[config.mk]
export PLATFORM = asap7
export DESIGN_NAME = line_window_ctrl_flat
export DESIGN_NICKNAME = d
export VERILOG_FILES = /design/src/rtl/line_window_ctrl_if.sv /design/src/rtl/line_window_ctrl.sv /design/src/flat_wrapper.sv
export SDC_FILE = /design/constraint.sdc
export NUM_CORES = 1
export LEC_CHECK = 0
export CORE_ASPECT_RATIO = 1.2
export CORE_MARGIN = 3
export CORE_UTILIZATION = 35
export CORNER = TC
export CTS_CLUSTER_DIAMETER = 8
export DETAILED_ROUTE_END_ITERATION = 10
export DONT_BUFFER_PORTS = 1
export GPL_TIMING_DRIVEN = 1
export PLACE_DENSITY = 0.57
export SETUP_SLACK_MARGIN = 15.0
export SLEW_MARGIN = 5
export SYNTH_ARGS = -nofsm -noshare
export SYNTH_HDL_FRONTEND = slang
export SYNTH_SLANG_ARGS = --single-unit
[constraint.sdc]
# times in ps, capacitances in fF
create_clock -name clk_i -period 260 [get_ports clk_i]
set_clock_uncertainty 10 [all_clocks]
set_input_delay 13 -clock clk_i [delete_from_list [all_inputs] [get_ports clk_i]]
set_output_delay 13 -clock clk_i [all_outputs]
set_load 2 [all_outputs]
[src/rtl/line_window_ctrl_if.sv]
// AXI4-Stream bundle used on the video input and window output.
// tuser marks start of frame, tlast marks end of line.
interface axi4_stream_if #(
    parameter int DW = 32
);
    logic [DW-1:0] tdata;
    logic          tvalid;
    logic          tready;
    logic          tlast;
    logic          tuser;

    modport master (
        output tdata, tvalid, tlast, tuser,
        input  tready
    );

    modport slave (
        input  tdata, tvalid, tlast, tuser,
        output tready
    );
endinterface

[src/rtl/line_window_ctrl.sv]
// Steers video lines round-robin into a bank of line buffers and joins
// their replayed lines into one column-wide window stream.
module line_window_ctrl #(
    parameter int N_LINES     = 3,
    parameter int TDATA_WIDTH = 32
) (
    input  logic                           clk_i,
    input  logic                           rst_i,
    axi4_stream_if.slave                   video_i,
    axi4_stream_if.master                  video_o,
    output logic [TDATA_WIDTH-1:0]         wr_tdata_o,
    output logic                           wr_tlast_o,
    output logic                           wr_tuser_o,
    output logic [N_LINES-1:0]             wr_tvalid_o,
    input  logic [N_LINES-1:0]             wr_tready_i,
    input  logic [N_LINES-1:0]             buf_unread_i,
    output logic [N_LINES-1:0]             buf_pop_o,
    output logic [N_LINES-1:0]             buf_flush_o,
    input  logic [N_LINES*TDATA_WIDTH-1:0] rd_tdata_i,
    input  logic [N_LINES-1:0]             rd_tvalid_i,
    input  logic [N_LINES-1:0]             rd_tlast_i,
    output logic [N_LINES-1:0]             rd_tready_o,
    output logic                           err_o
);
    localparam int W  = TDATA_WIDTH;
    localparam int IW = $clog2(N_LINES);

    typedef logic [IW-1:0] idx_t;
    localparam idx_t LAST = idx_t'(N_LINES - 1);

    typedef enum logic [2:0] {
        S_FILL,
        S_WAIT,
        S_POP,
        S_STREAM,
        S_FLUSH
    } state_t;

    state_t state;
    idx_t   wr_sel;
    idx_t   oldest;
    idx_t   last_flushed;
    logic   primed;
    logic   sof_pending;

    logic   in_acc;
    logic   restart;
    logic   take;
    logic   mismatch;
    int     lane_src;

    logic [N_LINES*W-1:0] lane_data;
    logic [N_LINES-1:0]   lane_last;

    // Index arithmetic wraps explicitly so non power-of-two banks work.
    function automatic idx_t wrap_inc(idx_t i);
        return (i == LAST) ? '0 : i + idx_t'(1);
    endfunction

    function automatic logic [N_LINES-1:0] onehot(idx_t i);
        logic [N_LINES-1:0] v;
        v    = '0;
        v[i] = 1'b1;
        return v;
    endfunction

    assign wr_tdata_o     = video_i.tdata;
    assign wr_tlast_o     = video_i.tlast;
    assign wr_tuser_o     = video_i.tuser;
    assign video_i.tready = wr_tready_i[wr_sel];

    always_comb begin
        wr_tvalid_o         = '0;
        wr_tvalid_o[wr_sel] = video_i.tvalid;
    end

    assign in_acc  = video_i.tvalid & video_i.tready;
    assign restart = in_acc & video_i.tuser;

    // Lane k reads buffer (oldest + k) so lane 0 is always the oldest line.
    always_comb begin
        lane_data = '0;
        lane_last = '0;
        lane_src  = 0;
        for (int k = 0; k < N_LINES; k++) begin
            lane_src = int'(oldest) + k;
            if (lane_src >= N_LINES) begin
                lane_src = lane_src - N_LINES;
            end
            lane_data[k*W +: W] = rd_tdata_i[lane_src*W +: W];
            lane_last[k]        = rd_tlast_i[lane_src];
        end
    end

    assign mismatch = |(lane_last ^ {N_LINES{lane_last[0]}});

    assign take = (state == S_STREAM) && (&rd_tvalid_i) &&
                  (!video_o.tvalid || video_o.tready);

    assign rd_tready_o = {N_LINES{take}};

    always_ff @(posedge clk_i or negedge rst_i) begin
        if (!rst_i) begin
            state          <= S_FILL;
            wr_sel         <= '0;
            oldest         <= '0;
            last_flushed   <= '0;
            primed         <= 1'b0;
            sof_pending    <= 1'b1;
            video_o.tvalid <= 1'b0;
            video_o.tdata  <= '0;
            video_o.tlast  <= 1'b0;
            video_o.tuser  <= 1'b0;
            buf_pop_o      <= '0;
            buf_flush_o    <= '0;
            err_o          <= 1'b0;
        end else begin
            buf_pop_o   <= '0;
            buf_flush_o <= '0;
            err_o       <= 1'b0;

            if (video_o.tready) begin
                video_o.tvalid <= 1'b0;
            end

            if (in_acc && video_i.tlast) begin
                wr_sel <= wrap_inc(wr_sel);
            end

            unique case (state)
                S_FILL: begin
                    if (&buf_unread_i) begin
                        state     <= S_POP;
                        primed    <= 1'b1;
                        buf_pop_o <= '1;
                    end
                end
                S_WAIT: begin
                    if (primed && buf_unread_i[last_flushed]) begin
                        state     <= S_POP;
                        buf_pop_o <= '1;
                    end
                end
                S_POP: begin
                    state <= S_STREAM;
                end
                S_STREAM: begin
                    if (take) begin
                        video_o.tvalid <= 1'b1;
                        video_o.tdata  <= lane_data;
                        video_o.tlast  <= lane_last[0];
                        video_o.tuser  <= sof_pending;
                        sof_pending    <= 1'b0;
                        err_o          <= mismatch;
                        if (lane_last[0]) begin
                            state       <= S_FLUSH;
                            buf_flush_o <= onehot(oldest);
                        end
                    end
                end
                S_FLUSH: begin
                    last_flushed <= oldest;
                    oldest       <= wrap_inc(oldest);
                    state        <= S_WAIT;
                end
                default: begin
                    state <= S_FILL;
                end
            endcase

            // A new frame overrides whatever else happened this cycle.
            if (restart) begin
                state          <= S_FILL;
                primed         <= 1'b0;
                oldest         <= '0;
                last_flushed   <= '0;
                sof_pending    <= 1'b1;
                video_o.tvalid <= 1'b0;
                video_o.tlast  <= 1'b0;
                video_o.tuser  <= 1'b0;
                buf_pop_o      <= '0;
                buf_flush_o    <= '0;
                err_o          <= 1'b0;
                wr_sel         <= video_i.tlast ? idx_t'(1) : '0;
            end
        end
    end
endmodule

[src/flat_wrapper.sv]
// flat-port wrapper written by rule: the top's interface ports become plain ports
module line_window_ctrl_flat 
#(
    parameter int N_LINES     = 3,
    parameter int TDATA_WIDTH = 32
)
  (clk_i, rst_i, wr_tdata_o, wr_tlast_o, wr_tuser_o, wr_tvalid_o, wr_tready_i, buf_unread_i, buf_pop_o, buf_flush_o, rd_tdata_i, rd_tvalid_i, rd_tlast_i, rd_tready_o, err_o, video_i_tdata, video_i_tvalid, video_i_tlast, video_i_tuser, video_i_tready, video_o_tdata, video_o_tvalid, video_o_tlast, video_o_tuser, video_o_tready);
  axi4_stream_if #(.DW((32))) video_i_i ();
  axi4_stream_if #(.DW((3)*(32))) video_o_i ();
  input  logic clk_i;
  input  logic rst_i;
  output logic [TDATA_WIDTH-1:0] wr_tdata_o;
  output logic wr_tlast_o;
  output logic wr_tuser_o;
  output logic [N_LINES-1:0] wr_tvalid_o;
  input  logic [N_LINES-1:0] wr_tready_i;
  input  logic [N_LINES-1:0] buf_unread_i;
  output logic [N_LINES-1:0] buf_pop_o;
  output logic [N_LINES-1:0] buf_flush_o;
  input  logic [N_LINES*TDATA_WIDTH-1:0] rd_tdata_i;
  input  logic [N_LINES-1:0] rd_tvalid_i;
  input  logic [N_LINES-1:0] rd_tlast_i;
  output logic [N_LINES-1:0] rd_tready_o;
  output logic err_o;
  input wire logic [$bits(video_i_i.tdata)-1:0] video_i_tdata;
  input wire logic [$bits(video_i_i.tvalid)-1:0] video_i_tvalid;
  input wire logic [$bits(video_i_i.tlast)-1:0] video_i_tlast;
  input wire logic [$bits(video_i_i.tuser)-1:0] video_i_tuser;
  output wire logic [$bits(video_i_i.tready)-1:0] video_i_tready;
  output wire logic [$bits(video_o_i.tdata)-1:0] video_o_tdata;
  output wire logic [$bits(video_o_i.tvalid)-1:0] video_o_tvalid;
  output wire logic [$bits(video_o_i.tlast)-1:0] video_o_tlast;
  output wire logic [$bits(video_o_i.tuser)-1:0] video_o_tuser;
  input wire logic [$bits(video_o_i.tready)-1:0] video_o_tready;
  assign video_i_i.tdata = video_i_tdata;
  assign video_i_i.tvalid = video_i_tvalid;
  assign video_i_i.tlast = video_i_tlast;
  assign video_i_i.tuser = video_i_tuser;
  assign video_i_tready = video_i_i.tready;
  assign video_o_tdata = video_o_i.tdata;
  assign video_o_tvalid = video_o_i.tvalid;
  assign video_o_tlast = video_o_i.tlast;
  assign video_o_tuser = video_o_i.tuser;
  assign video_o_i.tready = video_o_tready;
  line_window_ctrl #(.N_LINES(N_LINES), .TDATA_WIDTH(TDATA_WIDTH)) u_core (.clk_i(clk_i), .rst_i(rst_i), .video_i(video_i_i), .video_o(video_o_i), .wr_tdata_o(wr_tdata_o), .wr_tlast_o(wr_tlast_o), .wr_tuser_o(wr_tuser_o), .wr_tvalid_o(wr_tvalid_o), .wr_tready_i(wr_tready_i), .buf_unread_i(buf_unread_i), .buf_pop_o(buf_pop_o), .buf_flush_o(buf_flush_o), .rd_tdata_i(rd_tdata_i), .rd_tvalid_i(rd_tvalid_i), .rd_tlast_i(rd_tlast_i), .rd_tready_o(rd_tready_o), .err_o(err_o));
endmodule
Yosys cells after proc, flatten, opt, wreduce, memory -nomap -nowiden
Cells that the tools add are included.
{ "classes": {"n_reduce_logical": 22, "n_eq_ne": 10, "multipliers": 0, "mux": 62, "div_mod_pow": 0, "n_bitwise": 4, "n_lt_le_gt_ge": 11, "add_sub_neg": 7, "shifts": 3} }
{ "ops": {"columns": ["cell", "count"], "rows": [
  ["variable part select 96 x 32 -> 32 bit", 3],
  ["< comparator 32 x 4 -> 1 bit (second input constant)", 3],
  ["2-to-1 mux 32 bit", 3],
  [">= comparator 32 x 3 -> 1 bit (second input constant)", 2],
  ["subtractor 32 x 3 -> 32 bit (second input constant)", 2],
  ["2-to-1 mux 3 bit", 12],
  ["2-to-1 mux 1 bit", 30],
  ["2-to-1 mux 2 bit", 8],
  ["one-hot mux 3 bit (5 select lines)", 1],
  ["!= test 3 x 1 -> 1 bit (second input constant)", 4],
  ["nonzero test 2 bit", 6],
  ["binary-select mux 1 bit (select 2 bit)", 5],
  ["< comparator 2 x 3 -> 1 bit (second input constant)", 3],
  ["equality test 3 x 2 -> 1 bit (second input constant)", 2],
  ["logical AND 1 bit", 6],
  ["one-hot mux 3 bit (2 select lines)", 1],
  ["AND reduction 2 bit", 3],
  ["AND reduction 3 bit", 2],
  ["adder 2 x 1 -> 2 bit (second input constant)", 2],
  ["demux 1 bit (select 2 bit)", 2],
  ["equality test 2 bit (second input constant)", 2],
  [">= comparator 2 x 1 -> 1 bit (second input constant)", 2],
  ["AND reduction 4 bit", 1],
  ["adder 2 x 1 -> 3 bit (second input constant)", 1],
  ["other kinds (12)", 13]
]} }
{ "totals": {"ram_bits": 0, "word_cells": 132, "latch_bits": 0, "regBits": 117, "output_inout_bits": 147, "n_memories": 0, "romBits": 0, "input_bits": 146} }

Longest topological paths before layout
Gate-level depths: netlist of the first run.
{ "logic_depth": {"word_depth": 11, "mapped_depth": 9, "mapped_depth_nobuf": 6} }

Least setup slack after synthesis of the first run
Ideal clock, no wire load.
{ "synth_path": {"path_type": "register to register", "start": "reg u_core.oldest[0]", "end": "reg u_core.video_o.tdata[0] (netlist name)", "synth_period_minus_slack_ps": 284.4, "n_path_buf": 3, "path_stages_with_launch": 8, "arrival_ps": 247.5, "setup_slack_ps": -24.4, "t_required_ps": 223.1, "setup_ps": 26.9, "path_cell_list": "DFFASRHQNx1 > BUFx2 > INVx1 > BUFx2 > BUFx3 > NOR2x1 > OR3x1 > OAI21x1"} }
{ "synth_via": {"elab_chain_cells": 3, "word_cells_on_any_way": 4, "classes_between": "add/sub (1); order compare (1); shift (1); mux (1)"} }
{ "synth_rtl": {"columns": ["element", "line", "source"], "rows": [
  ["start, declared", "line_window_ctrl.sv:41", "idx_t oldest;"],
  ["start signal, assigned", "line_window_ctrl.sv:163", "oldest <= wrap_inc(oldest);"],
  ["subtractor 2 x 2 -> 3 bit / >= comparator 2 bit (equally long branches)", "line_window_ctrl.sv:88, line_window_ctrl.sv:87", null],
  ["2-to-1 mux 32 bit (*)", "line_window_ctrl.sv:87", "if (lane_src >= N_LINES) begin"],
  ["variable part select 96 x 32 -> 32 bit (*)", "line_window_ctrl.sv:90", "lane_data[k*W +: W] = rd_tdata_i[lane_src*W +: W];"]
]} }
Every way passes the cells marked *; elsewhere a longest branch is shown, timed or not.
A chain may end at the register's enable or synchronous reset.

Worst setup path after layout of the first run
{ "layout_path": {"start": "reg u_core.video_o.tvalid (netlist name)", "end": "reg u_core.buf_flush_o[2]"} }
{ "layout_via": {"elab_chain_cells": 6} }
{ "layout_rtl": {"columns": ["element", "line", "source"], "rows": [
  ["zero test 1 bit", "line_window_ctrl.sv:98", "(!video_o.tvalid || video_o.tready);"],
  ["logical OR 1 bit", "line_window_ctrl.sv:98", null],
  ["logical AND 1 bit", "line_window_ctrl.sv:97", "assign take = (state == S_STREAM) && (&rd_tvalid_i) &&"],
  ["2-to-1 mux 3 bit", "line_window_ctrl.sv:148", "if (take) begin"],
  ["2-to-1 mux 3 bit", "line_window_ctrl.sv:130", "unique case (state)"],
  ["2-to-1 mux 3 bit", "line_window_ctrl.sv:172", "if (restart) begin"],
  ["end signal, assigned", "line_window_ctrl.sv:157", "buf_flush_o <= onehot(oldest);"],
  ["end, declared", "line_window_ctrl.sv:18", "output logic [N_LINES-1:0] buf_flush_o,"]
]} }
No other way between the ends.

==> flow_summary_export.csv, run 1 <==
group,metric,value,unit
timing,max_freq,3211,MHz
worst_setup_path,timing.rr.end,"u_core.buf_flush_o[2]",
logic_synthesis,yosysWarnings,1,
logic_synthesis,synthTopCellsByArea,"DFFASRHQNx1, OA211x2, INVx1",
drt,drc,0,
drt,dr_wl_m3,1.739,mm
timing,fin_setup_tns,-4140,ps
grt,first_global_vias,9327,
worst_setup_path,startpoint,"u_core.video_o.tvalid",
worst_setup_path,cp-start-kind,"flip-flop",
layout,drive_gt1_frac,0.4736,
drt,m2_length,1.242,mm
clocking,clk_path_buf_depth,2,
logic_synthesis,ys_types,29,
logic_synthesis,syn_area_per_cell,0.1177,um2
logic_synthesis,netlist.area_leader.share,0.3695,
die,rows,73,
layout,fin_nets,1615,
placement,portBuffers,0,
worst_setup_path,r2r_cells,7,
power,peakVddDrop,6.212,mV
drt,drtAntennaViolNets,0,
drt,drt_wl_total,3.720,mm
logic_synthesis,async_flop_share,1.000,
layout,nFillCells,1656,
logic_synthesis,ys_seq_elements,115,
layout,area_delta_synth_final,36.44,%
flow_run,drv_cap,0,
clocking,cts.reportedPaths.clkPinSlew,15,ps
worst_setup_path,critPathCapture,"u_core.buf_flush_o[2]",
worst_setup_path,r2r_setup_slack,-51,ps
logic_synthesis,yosysMostFrequentCell,"INVx1",
drt,via_per_inst,6.675,
clocking,clock_latency,85,ps
die,fp.dieH,26.11,um
status,violations,"setup timing",
worst_setup_path,cp.required,315,ps
die,ios,293,
die,die_w,22.76,um
clocking,clock_sinks,115,
drt,wl_per_cell,2.288,um
timing,rsz0062_at_grt,"yes",
grt,grt_usage,0.07084,
worst_setup_path,arrival,366,ps
worst_setup_path,critical_path.reg2reg.startpoint,"u_core.video_o.tvalid",
worst_setup_path,critical_path_peak_fanout,11,
grt,grt_max_degree,116,
logic_synthesis,netlist_top_cells_count,"INVx1, OA211x2, DFFASRHQNx1",
timing,slew_violations,0,
power,power,2.523,mW
logic_synthesis,ys.flop_type,"DFFASRHQNx1",
drt,dr_total_vias,10850,
drt,drt_iter0_drc,322,
die,core,328.9,um2
power,p_leak,136.9,nW
timing,min_period,311.5,ps
logic_synthesis,synthCells,1002,
die,dieArea,594.3,um2
die,initial_utilization,0.3587,
grt,grt_first_pass_wirelength,5.261,mm
logic_synthesis,seq_area_frac_synth,0.3695,
logic_synthesis,synth_area_leader_cell,"DFFASRHQNx1",
power,power_density,15680,nW/um2
clocking,cts_tree,"done",
worst_setup_path,crit_type,"reg2reg",
clocking,cts_buffers,17,
status,status,"finished, violations left",
timing,period_share,1.198,
timing,worstMarginPinSlew,200.8,ps
timing,finalSetupViolCount,117,
worst_setup_path,critPathCaptureType,"flip-flop",
timing,setup_ws,-51.45,ps
drt,dr_wl_m4,473,um
logic_synthesis,syn_area,118.0,um2
placement,hpwl,2.590,mm
timing,final-hold-violation-count,0,
clocking,clock-root-buffer,"BUFx4",
hold_path,min-delay-path-class,"in2async",
drt,dr.pass1.iters,4,
grt,grt_overflow,0,
placement,gp_congestion,0.5629,
clocking,htree_levels,4,
layout,diodes,0,
timing,timing.slew.headroom,0.3725,
==> worst min path at each step <==
stage,to,slack (ps),cells after the start
after floorplan,u_core.sof_pending,-24,0
after global placement,u_core.video_o.tdata[16],-9,0
after detailed placement,u_core.video_o.tdata[80],-10,0
after CTS,u_core.video_o.tvalid,-37,4
after global routing,u_core.video_o.tvalid,1,6
final,u_core.video_o.tdata[53],3,5
==> layer usage <==
metal	vias up	GRT usage	part of all wire
M1	4086	-	-
M2	5782	0.1404	0.33
M3	728	0.1350	0.47
M4	232	0.03814	0.13
M5	26	0.03466	0.070
M6	0	0.0005144	0.00081
M7	-	0	0
==> kinds of logic (layout without fill, tap and decap cells) <==
| kind of cell | count (synthesis) | after routing | share of synthesized area |
|---|---|---|---|
| buffers and inverters | 333 | 696 | 0.1567 |
| AO/OA/AOI/OAI | 315 | 315 | 0.2950 |
| AND/OR/NAND/NOR | 238 | 239 | 0.1783 |
| flip-flops | 115 | 115 | 0.3695 |
| other | 1 | 115 | 0.0003708 |
==> report_power, final <==
group / internal [mW] / leakage, nW / switching [mW] / total [mW]
Combinational: 0.414 / 110 / 0.535 / 0.950
Clock: 0.385 / 7.33 / 0.213 / 0.598
Sequential: 0.825 / 20.0 / 0.150 / 0.975
Total: 1.62 / 137 / 0.899 / 2.52
==> final cells by class <==
cell class / count / area (um2) / share of cell area
Multi-Input combinational cell: 554 / 56.24 / 0.3494
Sequential cell: 115 / 43.59 / 0.2709
Timing Repair Buffer: 450 / 37.08 / 0.2304
Inverter: 216 / 9.637 / 0.05988
Tie cell: 115 / 5.030 / 0.03125
Clock buffer: 28 / 4.972 / 0.03089
Tap cell: 146 / 4.257 / 0.02645
Clock inverter: 2 / 0.1458 / 0.0009059
==> worst max-delay path, cell delays in order, from the launching register on <==
cell and delay (ps):
DFFASRHQNx1 63, NOR2x1 16, OR5x1 51, BUFx6f 22
BUFx3 33, AOI211x1 26, OA21x2 31, AND4x2 35
==> stage by stage <==
| stage | std cells | utilization | instance area (um2) | hold WS, ps | worst slack, ps |
|---|---|---|---|---|---|
| final | 1626 | 0.4894 | 160.9 | 2.946 | -51.45 |
| after global routing | 1626 | 0.4894 | 160.9 | 1.464 | -60.72 |
| after CTS | 1504 | 0.4601 | 151.3 | -36.57 | -50.43 |
| after detailed placement | 1217 | 0.3826 | 125.8 | -9.516 | -23.81 |
| after global placement | 1217 | 0.3826 | 125.8 | -8.876 | -20.72 |
| after floorplan | 1116 | - | 125.5 | -23.67 | -20.63 |
==> layout by cell type (no fill, tap or decap), types with 2 or more instances in the layout <==
| cell | count |
|---|---|
| BUFx4f | 3 |
| BUFx12f | 8 |
| BUFx3 | 51 |
| INVx1 | 210 |
| BUFx8 | 6 |
| AND2x4 | 2 |
| AND2x2 | 36 |
| BUFx10 | 19 |
| NOR2x1 | 37 |
| TIEHIx1 | 115 |
| OR3x1 | 67 |
| OA21x2 | 6 |
| NAND2x1 | 71 |
| BUFx2 | 367 |
| INVx3 | 3 |
| OA211x2 | 165 |
| AND3x1 | 13 |
| DFFASRHQNx1 | 115 |
| AO21x1 | 71 |
| INVx2 | 3 |
| OR2x6 | 2 |
| OAI21x1 | 67 |
| AND4x1 | 5 |
| BUFx6f | 23 |
==> registers in the layout (all words and copies together), names as in the netlist, 2 cells and up <==
signal,cells
u_core.wr_sel,2
u_core.last_flushed,2
u_core.buf_flush_o,3
u_core.state,3
u_core.oldest,2
u_core.video_o.tdata,96
==> what timing repair did <==
item | in CTS | in global routing
hold buffers | 251 | 114
endpoints found under the setup margin | 119 | 120
endpoints found under the hold margin | 230 | 77
pin swaps | 12 | 11
setup buffers | 5 | 7
cloned | 1 | 1
(Power assumes the default switching activity.)
==> run 2, diff against run 1 <==
--- a/config.mk
+++ b/config.mk
@@ -13,7 +13,7 @@
 export DETAILED_ROUTE_END_ITERATION = 10
 export DONT_BUFFER_PORTS = 1
 export GPL_TIMING_DRIVEN = 1
-export PLACE_DENSITY = 0.57
+export PLACE_DENSITY = 0.55
 export SETUP_SLACK_MARGIN = 15.0
 export SLEW_MARGIN = 5
 export SYNTH_ARGS = -nofsm -noshare
==> constraint.sdc (replaced) <==
# times in ps, capacitances in fF
create_clock -name clk_i -period 370 [get_ports clk_i]
set_clock_uncertainty 10 [all_clocks]
set_input_delay 18.5 -clock clk_i [delete_from_list [all_inputs] [get_ports clk_i]]
set_output_delay 18.5 -clock clk_i [all_outputs]
set_load 2 [all_outputs]
==> run 2 against run 1 <==
Compared with the run above: the flow now finishes without violations; sequential power down 30%; global-route usage shrank 0.34 points; core utilization down 0.87 points; via count shrank 0.30%; setup slack improved by 64 ps.
==> flow_summary_export.csv, run 2 (synthesis results as in run 1) <==
group,metric,value,unit
clocking,htree_levels,4,
clocking,cts_tree,"done",
drt,drt_wl_total,3.598,mm
worst_setup_path,cp.required,426,ps
drt,drt_iter0_drc,236,
grt,grt_usage,0.06744,
clocking,cts.reportedPaths.clkPinSlew,15,ps
timing,final-hold-violation-count,0,
clocking,cts_buffers,17,
timing,hold_ws,5.196,ps
drt,drc,0,
layout,final_cell_mix,"BUFx2, INVx1, OA211x2",
timing,slew_violations,0,
layout,top_register,"u_core.video_o.tdata",
worst_setup_path,critical-path-max-stage-delay,77,ps
grt,grt_first_pass_wirelength,4.970,mm
die,fp.dieH,26.11,um
worst_setup_path,startpoint,"u_core.oldest[0]",
clocking,clock-root-buffer,"BUFx4",
worst_setup_path,cpMaxStageDelayCell,"OA211x2",
timing,period_share,0.9651,
status,status,"completed",
timing,min_period,357.1,ps
die,dieArea,594.3,um2
worst_setup_path,critical_path.reg2reg.startpoint,"u_core.oldest[0]",
worst_setup_path,critical_path_peak_fanout,66,
worst_setup_path,crit_family,"buffers and inverters",
clocking,clock_latency,85,ps
hold_path,min-delay-path-class,"in2reg",
drt,dr.pass1.iters,4,
die,die_w,22.76,um
die,initial_utilization,0.3587,
die,ios,293,
worst_setup_path,arrival,413,ps
layout,area_delta_synth_final,34.01,%
layout,largest_reg_flops,96,
power,p_leak,131.1,nW
layout,fin_nets,1602,
power,power_density,11810,nW/um2
drt,drtAntennaViolNets,0,
layout,final_common_cell,"BUFx2",
layout,nFillCells,1733,
placement,portBuffers,0,
timing,worstMarginPinSlew,232.6,ps
grt,grt_overflow,0,
worst_setup_path,path_common_cell,"BUFx2",
timing,finalSetupViolCount,0,
timing,fin_setup_tns,0,ps
die,rows,73,
grt,grt_max_degree,116,
clocking,clk_path_buf_depth,2,
drt,via_per_inst,6.700,
worst_setup_path,critPathCaptureType,"flip-flop",
timing,timing.slew.headroom,0.2732,
clocking,clock_sinks,115,
layout,drive_gt1_frac,0.4677,
grt,first_global_vias,8966,
worst_setup_path,cp-start-kind,"flip-flop",
worst_setup_path,path_buf_inv,4,
placement,gp_congestion,0.5502,
worst_setup_path,crit_type,"reg2reg",
drt,dr_total_vias,10820,
power,peakVddDrop,5.931,mV
layout,diodes,0,
timing,max_freq,2800,MHz
hold_path,min_from,"rd_tlast_i[2]",
drt,wl_per_cell,2.228,um
die,core,328.9,um2
worst_setup_path,cp_cell_sequence,"BUFx6f -> OA211x2 -> BUFx2 -> OR3x1 -> BUFx2 -> OAI21x1 -> BUFx2",
layout,reg.largest.list,"u_core.video_o.tdata: 96 flops, u_core.buf_flush_o: 3 flops, u_core.state: 3 flops",
flow_run,drv_cap,0,
placement,hpwl,2.391,mm
timing,rsz0062_at_grt,"no",
[run 2: path summary, 6_finish.rpt]
| path | depth (start not counted) | end | slack [ps] |
|---|---|---|---|
| max | 7 | u_core.video_o.tdata[30] | 13 |
| max reg2reg | 7 | u_core.video_o.tdata[30] | 13 |
| min in group asynchronous | 6 | u_core.video_o.tdata[67] | 14 |
| min reg2reg | 1 | u_core.video_o.tdata[87] | 46 |
| max in group asynchronous | 6 | u_core.sof_pending | 203 |
| min | 5 | u_core.state[0] | 5 |
[run 2: layer usage]
layer	vias up	GRT usage	routed length (um)
M3	691	0.1288	1745
M2	5815	0.1231	1132
M7	-	0	0
M5	20	0.03480	217
M1	4061	-	-
M4	234	0.04609	497
M6	0	0.0005144	4
[run 2: worst register-to-register path: cells and delay by family (launching register included)]
family          cells  stage delay [ps]
compound gates      2              126
flops               1               74
buf+inv             4              100
simple gates        1               28
[run 2: final cells by class]
| type | count | area, um2 | share of cell area |
|---|---|---|---|
| Timing Repair Buffer | 438 | 34.22 | 0.2165 |
| Inverter | 216 | 9.535 | 0.06032 |
| Tap cell | 146 | 4.257 | 0.02693 |
| Tie cell | 115 | 5.030 | 0.03182 |
| Sequential cell | 115 | 43.59 | 0.2758 |
| Clock buffer | 28 | 5.263 | 0.03329 |
| Multi-Input combinational cell | 553 | 55.86 | 0.3533 |
| Clock inverter | 4 | 0.3353 | 0.002121 |
[run 2: where the power goes]
| part | internal, mW | switching (mW) | leakage, nW |
|---|---|---|---|
| registers | 0.580 | 0.108 | 20.0 |
| logic | 0.337 | 0.387 | 103 |
| clock network | 0.293 | 0.164 | 8.11 |
[run 2: what timing repair did]
item	4_1_cts	5_1_grt
endpoints found under the hold margin	230	101
gates cloned	0	1
setup buffers	1	6
setup endpoints to repair	3	40
hold buffers	243	166
pin swaps	1	9
[run 2: metrics by stage]
step,setup WS (ps),util,area (um2),power [mW],std cells
after detailed placement,54.98,0.3676,120.9,1.244,1166
after CTS,17.43,0.4400,144.7,1.813,1442
final,12.90,0.4807,158.1,1.867,1615
after global placement,60.44,0.3676,120.9,1.241,1166
after floorplan,85.60,-,123.0,1.161,1116
after global routing,8.540,0.4807,158.1,1.950,1615
==> run 3, diff against run 2 <==
==> constraint.sdc (replaced) <==
# times in ps, capacitances in fF
create_clock -name clk_i -period 370 [get_ports clk_i]
set_clock_uncertainty 10 [all_clocks]
set_input_delay 111 -clock clk_i [delete_from_list [all_inputs] [get_ports clk_i]]
set_output_delay 111 -clock clk_i [all_outputs]
set_load 2 [all_outputs]
==> run 3 against run 2 <==
Compared with the run above: routed wire length shrank 8.1%; design area decreased by 19%; flip-flop and latch count unchanged; via count down 19%; critical path depth down 4; critical endpoint is now rd_tready_o[1]; count of clock-buffer cells in the layout is 2 lower; combinational power is 24% lower; the run now ends with setup timing unresolved; largest cell class unchanged; power down 11%; clock power decreased by 5.7%; maximum frequency decreased by 5.3%; first-iteration DRC count shrank 22%; final cell count fell by 25%; critical path type is now reg2out; highest routed layer unchanged.
==> flow_summary_export.csv, run 3 (synthesis results as in run 1) <==
group,metric,value,unit
drt,drc,0,
layout,final_cells,1215,
die,core,328.9,um2
layout,final_common_cell,"INVx1",
timing,finalSetupViolCount,4,
worst_setup_path,critical-path-max-stage-delay,67,ps
worst_setup_path,cp.required,249,ps
clocking,htree_levels,4,
clocking,cts_buffers,17,
clocking,clock_latency,86,ps
clocking,clock-root-buffer,"BUFx4",
timing,setup_ws,-7.097,ps
layout,fin_nets,1202,
worst_setup_path,critical_path_peak_fanout,6,
die,ios,293,
hold_path,min-delay-path-class,"in2async",
grt,first_global_vias,7805,
grt,grt_first_pass_wirelength,4.799,mm
die,rows,73,
timing,worstMarginPinSlew,204.9,ps
status,status,"finished, violations left",
layout,diodes,0,
clocking,cts_tree,"done",
grt,grt.busiest_layer,"M2",
drt,drt_iter0_drc,185,
worst_setup_path,crit_type,"reg2out",
die,fp.dieH,26.11,um
grt,grt_util_m3,0.1180,
worst_setup_path,r2r_cells,5,
worst_setup_path,r2r_setup_slack,24,ps
drt,dr_total_vias,8775,
drt,via_per_inst,7.222,
grt,grtUsagem2,0.1245,
die,die_w,22.76,um
grt,grt_overflow,0,
clocking,clk_path_buf_depth,2,
timing,max_freq,2652,MHz
power,peakVddDrop,4.904,mV
timing,slew_violations,0,
worst_setup_path,timing.rr.end,"u_core.video_o.tdata[95]",
placement,gp_congestion,0.5508,
die,dieArea,594.3,um2
layout,top_register,"u_core.video_o.tdata",
power,p_leak,93.68,nW
layout,largest_reg_flops,96,
timing,timing.slew.headroom,0.3597,
timing,min_period,377.1,ps
drt,dr_wl_m4,425,um
drt,drt_wl_total,3.308,mm
timing,final-hold-violation-count,0,
worst_setup_path,cp_cell_sequence,"INVx2 -> OR5x2 -> INVx4",
clocking,clock_sinks,115,
drt,wl_per_cell,2.723,um
worst_setup_path,critical_path.reg2reg.startpoint,"u_core.oldest[0]",
status,violations,"setup timing",
worst_setup_path,crit_family,"simple AND/OR/NAND/NOR gates",
grt,grt_max_degree,82,
drt,drtAntennaViolNets,0,
drt,dr_wl_m3,1.410,mm
timing,fin_setup_tns,-23.00,ps
layout,drive_gt1_frac,0.2703,
placement,placed_cells,1173,
drt,m2_length,1.115,mm
power,power_density,13030,nW/um2
worst_setup_path,cp-start-kind,"flip-flop",
die,initial_utilization,0.3587,
grt,m4_usage,0.04326,
grt,grt_usage,0.06605,
layout,fin_area,127.7,um2
worst_setup_path,cpMaxStageDelayCell,"OR5x2",
layout,reg.largest.list,"u_core.video_o.tdata: 96 flops, u_core.buf_flush_o: 3 flops, u_core.state: 3 flops",
worst_setup_path,path_buf_inv,2,
layout,area_delta_synth_final,8.268,%
flow_run,drv_cap,0,
placement,placed_area,121.5,um2
clocking,cts.reportedPaths.clkPinSlew,15,ps
timing,period_share,1.019,
placement,hpwl,2.437,mm
layout,final_cell_mix,"INVx1, OA211x2, DFFASRHQNx1, TIEHIx1",
worst_setup_path,arrival,256,ps
placement,portBuffers,0,
worst_setup_path,critPathCaptureType,"primary output",
drt,dr.pass1.iters,4,
timing,rsz0062_at_grt,"yes",
[run 3: changes by cell type in the layout (fill, tap and decap cells not counted), sizes merged]
cell,before,now
INV,220,222
BUF,466,64
[run 3: per-layer routing]
metal  vias to the layer above  share of wire
M1                        3261              -
M2                        4793           0.34
M3                         485           0.43
M4                         220           0.13
M5                          16           0.11
M6                           0         0.0012
M7                           -              0
[run 3: stage by stage]
stage                     utilization  power [mW]  hold WS [ps]  worst slack, ps
after floorplan                     -       1.163         44.75           -7.035
after global placement         0.3694       1.240         46.26            14.68
after detailed placement       0.3694       1.244         46.35            13.94
after CTS                      0.3873       1.688         9.496           -15.45
after global routing           0.3884       1.746         5.413           -20.07
final                          0.3884       1.664         10.35           -7.097
[run 3: worst max path at each step]
stage | to | from | depth (start not counted)
after floorplan | rd_tready_o[0] | rd_tvalid_i[2] | 7
after global placement | u_core.video_o.tdata[57] | rd_tvalid_i[2] | 6
after detailed placement | u_core.video_o.tdata[51] | rd_tvalid_i[2] | 6
after CTS | rd_tready_o[1] | u_core.video_o.tvalid | 3
after global routing | rd_tready_o[1] | u_core.state[2] | 3
final | rd_tready_o[1] | u_core.state[2] | 3
[run 3: area by class of cell]
class	count	area [um2]
fill	1769	201.2
inverter	216	9.550
sequential	115	43.59
timing repair buffer	38	4.010
clock buffer	26	4.826
multi-input combinational	553	55.99
tie	115	5.030
clock inverter	6	0.4666
tap	146	4.257
[run 3: what timing repair did]
| action | CTS | global route |
|---|---|---|
| hold buffers | 4 | 0 |
| setup buffers | 2 | 4 |
| cloned | 0 | 0 |
| hold endpoints to repair | 66 | 0 |
| endpoints found under the setup margin | 4 | 6 |
| pin swaps | 2 | 1 |
[run 3: where the power goes]
group	total [mW]	internal (mW)	switching [mW]	leakage, nW
Combinational	0.552	0.216	0.336	66.1
Clock	0.430	0.270	0.161	7.55
Sequential	0.682	0.579	0.103	20.0
[run 3: worst reg2reg max path: cells and delay by family (launching register included)]
kind | cells | stage delay (ps)
flip-flops | 1 | 74
AO/OA/AOI/OAI | 3 | 195
buffers and inverters | 2 | 48
